File: config.mk
export PLATFORM = ihp-sg13g2
export DESIGN_NAME = uart_rx_frame
export DESIGN_NICKNAME = d
export VERILOG_FILES = /design/src/rtl/uart_rx_frame.sv
export SDC_FILE = /design/constraint.sdc
export NUM_CORES = 1
export LEC_CHECK = 0
export BUFFER_PORTS_ARGS = -buffer_cell sg13g2_buf_4
export CORE_AREA = 25 25 190 193
export DETAILED_ROUTE_END_ITERATION = 12
export DIE_AREA = 0 0 215 218
export SLEW_MARGIN = 20
export SYNTH_ARGS = -nofsm -noshare
export SYNTH_HDL_FRONTEND = slang
export SYNTH_SLANG_ARGS = --single-unit
File: constraint.sdc
create_clock -name sys_clk -period 2.8 [get_ports sys_clk]
set_input_delay 0.28 -clock sys_clk [delete_from_list [all_inputs] [get_ports sys_clk]]
set_output_delay 0.28 -clock sys_clk [all_outputs]
set_load 0.03 [all_outputs]
File: src/rtl/uart_rx_frame.sv
// UART receiver (8N1, LSB first) that gathers five bytes into one 40-bit frame.
// Bytes are sampled mid-bit. A completed frame is published on rx_data with a
// one-cycle rx_valid pulse. A bad stop bit, or a partial frame left idle too
// long, discards the partial frame and pulses frame_err.
`timescale 1ns/1ps
module uart_rx_frame #(
   parameter int CLK_FREQ     = 50_000_000,
   parameter int BAUD         = 9600,
   parameter int TIMEOUT_BITS = 20
) (
   input  logic        sys_clk,
   input  logic        rst,
   input  logic        uart_rx,
   output logic [39:0] rx_data,
   output logic        rx_valid,
   output logic        frame_err,
   output logic        busy
);
   localparam int BIT_CNT     = CLK_FREQ / BAUD;
   localparam int TIMEOUT_CYC = TIMEOUT_BITS * BIT_CNT;
   localparam int CNT_W       = $clog2(BIT_CNT + 1);
   localparam int TO_W        = $clog2(TIMEOUT_CYC + 1);

   localparam logic [CNT_W-1:0] HALF_LAST = CNT_W'(BIT_CNT / 2 - 1);
   localparam logic [CNT_W-1:0] BIT_LAST  = CNT_W'(BIT_CNT - 1);
   localparam logic [CNT_W-1:0] CNT_ONE   = CNT_W'(1);
   localparam logic [TO_W-1:0]  TO_LAST   = TO_W'(TIMEOUT_CYC - 1);
   localparam logic [TO_W-1:0]  TO_ONE    = TO_W'(1);

   typedef enum logic [1:0] {IDLE, START, DATA, STOP} state_t;

   logic [1:0]       sync_reg;
   logic             rx_prev_reg;
   logic             rx_s;
   logic             rx_fall;

   state_t           state_reg, state_next;
   logic [CNT_W-1:0] cnt_reg, cnt_next;
   logic [2:0]       bit_idx_reg, bit_idx_next;
   logic [7:0]       shift_reg, shift_next;
   logic [2:0]       byte_idx_reg, byte_idx_next;
   // Only slots 0..3 need storage: slot 4 goes straight into rx_data.
   logic [31:0]      staging_reg, staging_next;
   logic [TO_W-1:0]  to_cnt_reg, to_cnt_next;
   logic [39:0]      rx_data_reg, rx_data_next;
   logic             rx_valid_reg, rx_valid_next;
   logic             frame_err_reg, frame_err_next;

   assign rx_s    = sync_reg[1];
   assign rx_fall = rx_prev_reg & ~rx_s;

   // Two-flop synchroniser plus previous-value flop for falling-edge detection; idle-high preset.
   always_ff @(posedge sys_clk or posedge rst) begin
      if (rst) begin
         sync_reg    <= 2'b11;
         rx_prev_reg <= 1'b1;
      end else begin
         sync_reg    <= {sync_reg[0], uart_rx};
         rx_prev_reg <= rx_s;
      end
   end

   // State and datapath registers.
   always_ff @(posedge sys_clk or posedge rst) begin
      if (rst) begin
         state_reg     <= IDLE;
         cnt_reg       <= '0;
         bit_idx_reg   <= '0;
         shift_reg     <= '0;
         byte_idx_reg  <= '0;
         staging_reg   <= '0;
         to_cnt_reg    <= '0;
         rx_data_reg   <= '0;
         rx_valid_reg  <= 1'b0;
         frame_err_reg <= 1'b0;
      end else begin
         state_reg     <= state_next;
         cnt_reg       <= cnt_next;
         bit_idx_reg   <= bit_idx_next;
         shift_reg     <= shift_next;
         byte_idx_reg  <= byte_idx_next;
         staging_reg   <= staging_next;
         to_cnt_reg    <= to_cnt_next;
         rx_data_reg   <= rx_data_next;
         rx_valid_reg  <= rx_valid_next;
         frame_err_reg <= frame_err_next;
      end
   end

   // Next-state logic: bit timing, byte assembly, frame collection and timeout.
   always_comb begin
      state_next     = state_reg;
      cnt_next       = cnt_reg;
      bit_idx_next   = bit_idx_reg;
      shift_next     = shift_reg;
      byte_idx_next  = byte_idx_reg;
      staging_next   = staging_reg;
      to_cnt_next    = to_cnt_reg;
      rx_data_next   = rx_data_reg;
      rx_valid_next  = 1'b0;
      frame_err_next = 1'b0;

      case (state_reg)
         IDLE: begin
            if (rx_fall) begin
               state_next  = START;
               cnt_next    = '0;
               to_cnt_next = '0;
            end else if (byte_idx_reg != 3'd0) begin
               // A partial frame left idle for too long is dropped.
               if (to_cnt_reg == TO_LAST) begin
                  to_cnt_next    = '0;
                  byte_idx_next  = '0;
                  staging_next   = '0;
                  frame_err_next = 1'b1;
               end else begin
                  to_cnt_next = to_cnt_reg + TO_ONE;
               end
            end
         end
         START: begin
            if (cnt_reg == HALF_LAST) begin
               cnt_next = '0;
               if (!rx_s) begin
                  state_next   = DATA;
                  bit_idx_next = '0;
               end else begin
                  state_next = IDLE;   // short glitch, not a start bit
               end
            end else begin
               cnt_next = cnt_reg + CNT_ONE;
            end
         end
         DATA: begin
            if (cnt_reg == BIT_LAST) begin
               cnt_next     = '0;
               shift_next   = {rx_s, shift_reg[7:1]};
               bit_idx_next = bit_idx_reg + 3'd1;
               if (bit_idx_reg == 3'd7) state_next = STOP;
            end else begin
               cnt_next = cnt_reg + CNT_ONE;
            end
         end
         STOP: begin
            if (cnt_reg == BIT_LAST) begin
               cnt_next   = '0;
               state_next = IDLE;
               if (rx_s) begin
                  if (byte_idx_reg == 3'd4) begin
                     rx_data_next  = {shift_reg, staging_reg};
                     rx_valid_next = 1'b1;
                     byte_idx_next = '0;
                  end else begin
                     staging_next[{byte_idx_reg[1:0], 3'b000} +: 8] = shift_reg;
                     byte_idx_next = byte_idx_reg + 3'd1;
                  end
               end else begin
                  frame_err_next = 1'b1;
                  byte_idx_next  = '0;
                  staging_next   = '0;
               end
            end else begin
               cnt_next = cnt_reg + CNT_ONE;
            end
         end
         default: state_next = IDLE;
      endcase
   end

   assign rx_data   = rx_data_reg;
   assign rx_valid  = rx_valid_reg;
   assign frame_err = frame_err_reg;
   assign busy      = (state_reg != IDLE);

endmodule

==> flow_summary.yaml, run 1 <==
setup_path:
  required_ns: 3.04
  path_buf_inv: 2
  critical_path.most_common_cell: "buf_1"
  crit_fanout: 8
  arrival_ns: 2.23
  reg2reg_to: "rx_data[1]"
  critical_path.max_stage_delay_ns: 0.37
  r2r_cells: 7
  r2r_setup_slack_ns: 0.81
  reg2reg_from: "cnt_reg[3]"
  end_kind: "register"
  slowest_stage: "nand4_1"
  path_cells: "nor4_2 > nand4_1 > nor2_1 > nand3_1 > buf_1 > buf_1 > mux2_1"
  crit_type: "register to register"
  cp_top_family: "simple AND/OR/NAND/NOR gates"
  worst_setup_path_start_kind: "register"
clock_tree:
  clock-root-buffer: "buf_8"
  clk_latency_ns: 0.36
  cts_buffer_depth: 3
  clkTransAtPathRegs_ns: 0.02
  cts_tree: "built"
  htreeDepth: 5
  numCtsBuffers: 49
  postCtsSetupRepairBufs: 0
  cts-resized-gates: 0
  postCtsHoldBufs: 0
  cts_sinks: 123
placed_design:
  gp_congestion: 0.5397
  place_hpwl_um: 13270
  preCtsSetupSlack_ns: 0.7816
  place_area_mm2: 0.01120
  io_buffers: 45
drt:
  first_pass_iters: 4
  vias: 4375
  detail_route.iter0.violations: 306
  routed_wl_um: 17900
  drtAntennaViolNets: 0
  wire_per_inst_um: 26.96
  drc: 0
  viasPerCell: 6.589
sta:
  drv_slew: 0
  finClkSkew_ns: 0.01386
  setup_viol: 0
  hold_ws_ns: 0.04669
  setup_tns_ns: 0
  rsz0062_at_grt: "no"
  period_share_pct: 70.96
  fmax_mhz: 503.3
  worst_slack_ns: 0.8131
  slew_headroom_pct: 75.33
  drv_fanout: 1
  worstMarginPinSlew_ns: 0.6187
  finalHoldViolations: 0
  fin_crit_ns: 1.987
die:
  die_height_um: 218
  initial_core_util_pct: 39.12
  fp.dieW_um: 215
  rows: 44
  pin_count: 46
  coreArea_mm2: 0.02730
  dieArea_mm2: 0.04687
  tapCellCount: 0
pwr:
  p_int_mw: 4.183
  power_frac_comb_pct: 3.7
  p_clk_share_pct: 46.9
  p_leak_nw: 1013
  power.density_mw_per_mm2: 391.4
  swShare_pct: 16.05
  ir_drop_mv: 4.992
  finalPower_mw: 4.983
  p_sw_mw: 0.7997
  power_frac_seq_pct: 49.4
final_layout:
  seq_area_mm2: 0.006026
  final.fill_count: 1510
  multi_input_area_mm2: 0.003992
  largest_reg_flops: 40
  drive_gt1_share_pct: 15.96
  fin_area_mm2: 0.01273
  layout.nets: 664
  areaGrowthSynthToFinish_pct: 19.21
  diodes: 0
synth:
  ys_seq_elements: 123
  yosysTopAreaCellShare_pct: 56.42
  yosysWarnings: 1
  synthTopCellsByArea: "dfrbpq_1 56%, mux2_1 9.7%, o21ai_1 3.9%, a21oi_1 3.1%, a22oi_1 2.7%"
  syn_inst: 560
  yosys.cell_types.count: 32
  yosys.area.top_type: "dfrbpq_1"
  yosysSeqAreaShare_pct: 56.42
  ys.flop_type: "dfrbpq_1"
  synth_fp_nets: 563
  syn_area_per_cell_um2: 19.07
  syn_area_mm2: 0.01068
global_routing:
  first_global_vias: 4446
  overflow: 0
  antenna_found_initial: 0
  grtUsageTotal_pct: 5.227
  grt_max_degree: 17
  grt_pass1_wl_um: 28890
min_path:
  holdPathStages: 2
  min_to: "sync_reg[0]"
  hold_path_class: "input pin to register"
  hold_start: "uart_rx"
outcome:
  violations: "fanout limit"
  status: "complete, but fails checks"
job:
  timing.max_cap.violations: 0
worst max-delay path by stage:
stage	end	cells after the start	start
2_1_floorplan	bit_idx_reg[0]	1	rst
3_3_place_gp	rx_data[26]	7	cnt_reg[3]
3_5_place_dp	rx_data[0]	7	cnt_reg[3]
4_1_cts	rx_data[1]	7	cnt_reg[3]
5_1_grt	rx_data[32]	7	cnt_reg[3]
6_report	rx_data[1]	7	cnt_reg[3]
layout make-up:
class,instances,area share (%)
clock buffer,49,11.81
clock inverter,5,0.2137
sequential,123,47.32
multi-input combinational,362,31.35
timing repair buffer,90,7.709
inverter,35,1.596
power groups by stage:
| stage | clock, mW | sequential, mW | combinational (mW) |
|---|---|---|---|
| detailed placement | 0 | 2.48 | 0.185 |
| global route | 2.45 | 2.47 | 0.208 |
| global placement | 0 | 2.48 | 0.183 |
| floorplan | 0 | 2.47 | 0.180 |
| CTS | 2.36 | 2.46 | 0.187 |
| finish | 2.34 | 2.46 | 0.184 |
synth_stat cells (14+ instances only):
cell	n
a21oi_1	36
a22oi_1	27
buf_1	14
buf_2	15
dfrbpq_1	123
inv_1	34
mux2_1	57
nand2_1	37
nand3_1	18
nand4_1	14
nor2_1	37
o21ai_1	46
per-layer routing:
layer | up-vias | routed length, um | track usage [%]
Metal1 | 2254 | - | -
Metal2 | 2010 | 9552 | 13.28
Metal3 | 111 | 7713 | 8.095
Metal4 | 0 | 636 | 0.009270
Metal5 | - | 0 | 0
cells by family after synthesis:
group / after synthesis / share of synthesized area, %
AOI/OAI and AO/OA: 111 / 9.946
buffers and inverters: 75 / 6.218
and+or+nand+nor: 175 / 15.15
DFF: 123 / 56.42
muxes: 57 / 9.683
xor gates and xnor gates: 19 / 2.582
cells in the final DEF (no fill, tap or decap), types with 3 or more instances in the layout:
cell type    n
a21oi_1     36
a22oi_1     27
and2_1      12
and4_1       3
buf_1       44
buf_16      16
buf_4       45
buf_8       33
dfrbpq_1   123
inv_1       39
mux2_1      57
nand2_1     37
nand2b_1     5
nand3_1     18
nand3b_1     6
nand4_1     14
nor2_1      37
nor2b_1      6
nor3_1       8
nor3_2       4
nor4_1      12
o21ai_1     46
or2_1        3
xnor2_1     10
xor2_1       9
through the flow:
step | utilization, % | std cells
floorplan | - | 560
global placement | 41.03 | 610
detailed placement | 41.03 | 610
CTS | 46.64 | 664
global route | 46.64 | 664
finish | 46.64 | 664
Note: power is estimated with default switching activity, not from simulation.
==> run 2, diff against run 1 <==
==> constraint.sdc (replaced) <==
create_clock -name sys_clk -period 1.81 [get_ports sys_clk]
set_input_delay 0.181 -clock sys_clk [delete_from_list [all_inputs] [get_ports sys_clk]]
set_output_delay 0.181 -clock sys_clk [all_outputs]
set_load 0.03 [all_outputs]
==> run 2 against run 1 <==
Net effect: the run still ends with fanout limit unresolved; largest cell class unchanged; hold slack better by 0.018 ns; highest routed layer is now Metal5; first-iteration DRC count down 29%; final cell count up 1.2%; clock power up 56%; sequential cell count unchanged; sequential share of layout area down 0.37 points.
==> flow_summary.yaml, run 2 (same netlist as run 1, synthesis figures left out) <==
global_routing:
  antenna_found_initial: 0
  overflow: 0
  grt_pass1_wl_um: 29870
  first_global_vias: 4465
  grtUsageTotal_pct: 5.432
  grt_max_degree: 17
setup_path:
  reg2reg_from: "state_reg[0]"
  critical_path.max_stage_delay_ns: 0.26
  cp_top_family: "simple AND/OR/NAND/NOR gates"
  path_buf_inv: 2
  path_cells: "nand2_2 > or2_1 > nor3_2 > nand3_1 > buf_1 > buf_1 > mux2_1"
  arrival_ns: 1.83
  required_ns: 2.06
  r2r_setup_slack_ns: 0.23
  end_kind: "register"
  crit_fanout: 8
  crit_type: "register to register"
  critical_path.most_common_cell: "buf_1"
  slowest_stage: "dfrbpq_1"
  r2r_cells: 7
  worst_setup_path_start_kind: "register"
  reg2reg_to: "rx_data[1]"
die:
  tapCellCount: 0
  pin_count: 46
  die_height_um: 218
  initial_core_util_pct: 39.12
  rows: 44
  fp.dieW_um: 215
  dieArea_mm2: 0.04687
  coreArea_mm2: 0.02730
placed_design:
  place_area_mm2: 0.01129
  gp_congestion: 0.5287
  placed_cells: 617
  place_hpwl_um: 13630
  preCtsSetupSlack_ns: 0.2315
  io_buffers: 45
sta:
  finalHoldViolations: 0
  period_share_pct: 87.49
  drv_slew: 0
  hold_ws_ns: 0.06441
  fin_crit_ns: 1.584
  slew_headroom_pct: 79.70
  fmax_mhz: 631.5
  rsz0062_at_grt: "no"
  worst_slack_ns: 0.2265
  setup_tns_ns: 0
  setup_viol: 0
  finClkSkew_ns: 0.005351
  drv_fanout: 1
  worstMarginPinSlew_ns: 0.5090
final_layout:
  multi_input_area_mm2: 0.003992
  largest_reg_flops: 40
  finalNonFillerCells: 672
  final.fill_count: 1534
  areaGrowthSynthToFinish_pct: 20.15
  final_core_util_pct: 47.00
  final_common_cell: "dfrbpq_1"
  final_cell_mix: "123 x dfrbpq_1, 57 x mux2_1, 46 x o21ai_1, 46 x buf_4, 45 x buf_1"
  seq_area_mm2: 0.006026
  drive_gt1_share_pct: 16.82
  diodes: 0
  fin_area_mm2: 0.01283
  layout.nets: 672
clock_tree:
  clkTransAtPathRegs_ns: 0.02
  numCtsBuffers: 49
  clock-root-buffer: "buf_8"
  cts_tree: "built"
  postCtsSetupRepairBufs: 0
  htreeDepth: 5
  cts_sinks: 123
  cts_buffer_depth: 3
  clk_latency_ns: 0.37
pwr:
  power.density_mw_per_mm2: 603.7
  p_leak_nw: 1001
  ir_drop_mv: 6.809
  finalPower_mw: 7.748
drt:
  wire_per_inst_um: 27.81
  vias: 4401
  detail_route.iter0.violations: 216
  routed_wl_um: 18690
  drtAntennaViolNets: 0
  drc: 0
  first_pass_iters: 5
  viasPerCell: 6.549
job:
  timing.max_cap.violations: 0
outcome:
  violations: "fanout limit"
  status: "complete, but fails checks"
min_path:
  hold_path_class: "input pin to asynchronous set/reset pin"
==> run 2: changes by cell type in the layout (fill, tap and decap cells not counted), sizes merged <==
cell and change:
dlygate4sd3 +1, buf +7
==> run 2: final cells by class <==
type                    instances  share of cell area [%]
clock inverters                 5                  0.2121
flip-flops and latches        123                   46.95
multi-input cells             362                   31.10
repair buffers                 98                   8.412
inverters                      35                   1.598
clock buffers                  49                   11.72
==> run 2: per-layer routing <==
layer / wire length, um / part of all wire, % / vias to the layer above / global-route usage [%]
Metal1: - / - / 2274 / -
Metal2: 10240 / 55 / 2030 / 13.76
Metal3: 7904 / 42 / 95 / 8.348
Metal4: 535 / 2.9 / 2 / 0.1391
Metal5: 6 / 0.032 / - / 0
==> run 2: report_power, final <==
part           switching (mW)  internal (mW)
clock                    1.02           2.62
combinational           0.195         0.0937
sequential             0.0520           3.76
total                    1.27           6.47
==> run 2: how the worst max path moves through the flow <==
stage,slack [ns],end,cells past startpoint,startpoint
4_1_cts,0.22,rx_data[22],7,state_reg[0]
6_report,0.23,rx_data[1],7,state_reg[0]
3_3_place_gp,0.28,rx_data[20],7,state_reg[0]
2_1_floorplan,0.34,bit_idx_reg[0],1,rst
5_1_grt,0.1,rx_data[19],7,state_reg[0]
3_5_place_dp,0.23,rx_data[22],7,state_reg[0]
==> run 2: what timing repair did <==
| action | 4_1_cts | 5_1_grt |
|---|---|---|
| endpoints found under the setup margin | 0 | 0 |
| hold endpoints to repair | 1 | 0 |
| hold buffers | 1 | 0 |
| resized for setup | 0 | 0 |
==> run 3, diff against run 2 <==
--- a/config.mk
+++ b/config.mk
@@ -5,10 +5,12 @@
 export SDC_FILE = /design/constraint.sdc
 export NUM_CORES = 1
 export LEC_CHECK = 0
+export ABC_AREA = 1
 export BUFFER_PORTS_ARGS = -buffer_cell sg13g2_buf_4
-export CORE_AREA = 25 25 190 193
+export CORE_AREA = 25 25 163 221
 export DETAILED_ROUTE_END_ITERATION = 12
-export DIE_AREA = 0 0 215 218
+export DIE_AREA = 0 0 188 246
+export REMOVE_ABC_BUFFERS = 1
 export SLEW_MARGIN = 20
 export SYNTH_ARGS = -nofsm -noshare
 export SYNTH_HDL_FRONTEND = slang
==> run 3 against run 2 <==
Net effect: die area down 1.3%; worst setup slack improved by 0.030 ns; critical path depth rose by 2; register-to-register slack better by 0.03 ns; final cell count increased by 11%; maximum frequency grew 1.9%; clock power hardly changed; the run still ends with fanout limit unresolved; power up 2.0%.
==> flow_summary.yaml, run 3 <==
drt:
  routedLengthmetal2_um: 10120
  drc: 0
  wire_per_inst_um: 24.33
  detail_route.iter0.violations: 242
  viasPerCell: 6.156
  routed_wl_um: 18100
  dr_wl_metal4_um: 795
  dr_wl_metal3_um: 7190
  drtAntennaViolNets: 0
  vias: 4580
  first_pass_iters: 4
clock_tree:
  clk_latency_ns: 0.36
  htreeDepth: 5
  postCtsSetupRepairBufs: 0
  numCtsBuffers: 49
  cts_buffer_depth: 3
  clkTransAtPathRegs_ns: 0.02
  cts_tree: "built"
  cts_sinks: 123
  clock-root-buffer: "buf_8"
synth:
  syn_inst: 617
  synthTopCellsByCount: "141 x nand2_1, 123 x dfrbpq_1, 57 x inv_1"
  syn_area_mm2: 0.01046
  ys_seq_elements: 123
  yosysWarnings: 1
  yosys.cell_count.top_type: "nand2_1"
  yosysTopAreaCellShare_pct: 57.59
  syn_area_per_cell_um2: 16.96
  synthTopCellsByArea: "dfrbpq_1 58%, nand2_1 9.8%, mux2_1 5.5%, o21ai_1 3.4%, nor2_1 3.3%"
  yosys.area.top_type: "dfrbpq_1"
  yosys.cell_types.count: 27
  yosysSeqAreaShare_pct: 57.59
  ys.flop_type: "dfrbpq_1"
setup_path:
  path_cells: "nand2_1 > nor2b_2 > nand3_1 > inv_2 > nand3_1 > nand2_2 > nand3_1 > nand2_1 > nand2_1"
  reg2reg_to: "staging_reg[22]"
  end_kind: "register"
  critical_path.max_stage_delay_ns: 0.30
  r2r_cells: 9
  path_buf_inv: 1
  slowest_stage: "nand3_1"
  r2r_setup_slack_ns: 0.26
  arrival_ns: 1.79
  crit_type: "register to register"
  required_ns: 2.05
  reg2reg_from: "to_cnt_reg[0]"
  worst_setup_path_start_kind: "register"
  cp_top_family: "simple AND/OR/NAND/NOR gates"
  crit_fanout: 8
pwr:
  p_leak_nw: 944.7
  ir_drop_mv: 20.42
  finalPower_mw: 7.907
  power.density_mw_per_mm2: 621.9
sta:
  finClkSkew_ns: 0.007693
  drv_fanout: 1
  fin_crit_ns: 1.553
  setup_viol: 0
  drv_slew: 0
  worstMarginPinSlew_ns: 0.3279
  period_share_pct: 85.82
  finalHoldViolations: 0
  rsz0062_at_grt: "no"
  fmax_mhz: 643.8
  slew_headroom_pct: 86.92
min_path:
  min_to: "sync_reg[1]"
  hold_start: "sync_reg[0]"
  holdPathStages: 0
  hold_path_class: "register to register"
final_layout:
  diodes: 0
  largest_reg_flops: 40
  multi_input_area_mm2: 0.003781
  areaGrowthSynthToFinish_pct: 21.50
  final.fill_count: 1505
  finalNonFillerCells: 744
  seq_area_mm2: 0.006026
  final_common_cell: "nand2_1"
  drive_gt1_share_pct: 14.25
  final_cell_mix: "141 x nand2_1, 123 x dfrbpq_1, 62 x inv_1"
  layout.nets: 744
global_routing:
  grt_pass1_wl_um: 29090
  first_global_vias: 4494
  grtUsageTotal_pct: 5.324
  grt_max_degree: 17
  overflow: 0
  antenna_found_initial: 0
die:
  die_height_um: 246
  initial_core_util_pct: 39.54
  tapCellCount: 0
  fp.dieW_um: 188
  rows: 51
  dieArea_mm2: 0.04625
  pin_count: 46
  coreArea_mm2: 0.02646
placed_design:
  gp_congestion: 0.4875
  place_hpwl_um: 13690
  placed_cells: 689
  io_buffers: 45
outcome:
  violations: "fanout limit"
  status: "complete, but fails checks"
job:
  timing.max_cap.violations: 0
[run 3: cell types whose count changed in the layout (fill, tap and decap cells not counted), moves of 7 or more]
cell     before  now
nor4_1       12    2
o21ai_1      46   39
nor3_1        8   37
nand2_1      37  141
a22oi_1      27    1
a21oi_1      36   18
nand4_1      14   29
nand3_1      18   31
inv_1        38   62
and2_1       12    2
mux2_1       57   32
nor2_1       37   48
xor2_1        9    0
[run 3: cell families after synthesis]
| kind of cell | count (synthesis) | synth area share, % |
|---|---|---|
| simple gates | 315 | 24.87 |
| flops | 123 | 57.59 |
| buf+inv | 84 | 6.277 |
| compound gates | 59 | 5.167 |
| mux | 32 | 5.549 |
| xor+xnor | 4 | 0.5549 |
[run 3: power by group]
part	switching, mW	internal [mW]
clock	1.02	2.62
combinational	0.297	0.143
sequential	0.0505	3.78
[run 3: per-stage QoR]
stage | hold slack (ns) | worst slack [ns] | area, um2 | utilization (%) | TNS [ns]
floorplan | 0.1836 | -0.6844 | 10120 | - | -94.16
detailed placement | 0.1856 | 0.2887 | 11170 | 42.19 | 0
finish | 0.1910 | 0.2567 | 12710 | 48.04 | 0
global placement | 0.1859 | 0.3597 | 11170 | 42.19 | 0
CTS | 0.1920 | 0.2544 | 12710 | 48.04 | 0
global route | 0.1998 | 0.05206 | 12710 | 48.04 | 0
[run 3: per-layer routing]
| metal | vias up | track usage (%) | part of all wire (%) |
|---|---|---|---|
| Metal5 | - | 0 | 0 |
| Metal4 | 0 | 0 | 4.4 |
| Metal3 | 123 | 7.550 | 40 |
| Metal2 | 2052 | 14.52 | 56 |
| Metal1 | 2405 | - | - |
[run 3: how the worst max path moves through the flow]
stage                             start         endpoint  slack (ns)  depth (start not counted)
final                     to_cnt_reg[0]  staging_reg[22]        0.26                          9
after global routing      to_cnt_reg[0]  staging_reg[22]        0.05                          9
after CTS                 to_cnt_reg[0]  staging_reg[22]        0.25                          9
after detailed placement  to_cnt_reg[0]  byte_idx_reg[0]        0.29                         10
after global placement    to_cnt_reg[0]  staging_reg[31]        0.36                          9
after floorplan                     rst   bit_idx_reg[0]       -0.68                          1
[run 3: final cells by class]
type	count	area share, %
flip-flops and latches	123	47.40
multi-input cells	410	29.74
clock buffers	49	11.83
repair buffers	99	8.320
clock inverters	5	0.2141
inverters	58	2.498
[run 3: timing repair]
action	CTS	global route
hold endpoints to repair	1	0
resized for setup	0	0
hold buffers	1	0
[run 3: worst reg2reg max path: cells and delay by family (launching register included)]
| family | cells | stage delay [ns] |
|---|---|---|
| simple gates | 8 | 1.13 |
| flops | 1 | 0.20 |
| buf+inv | 1 | 0.10 |
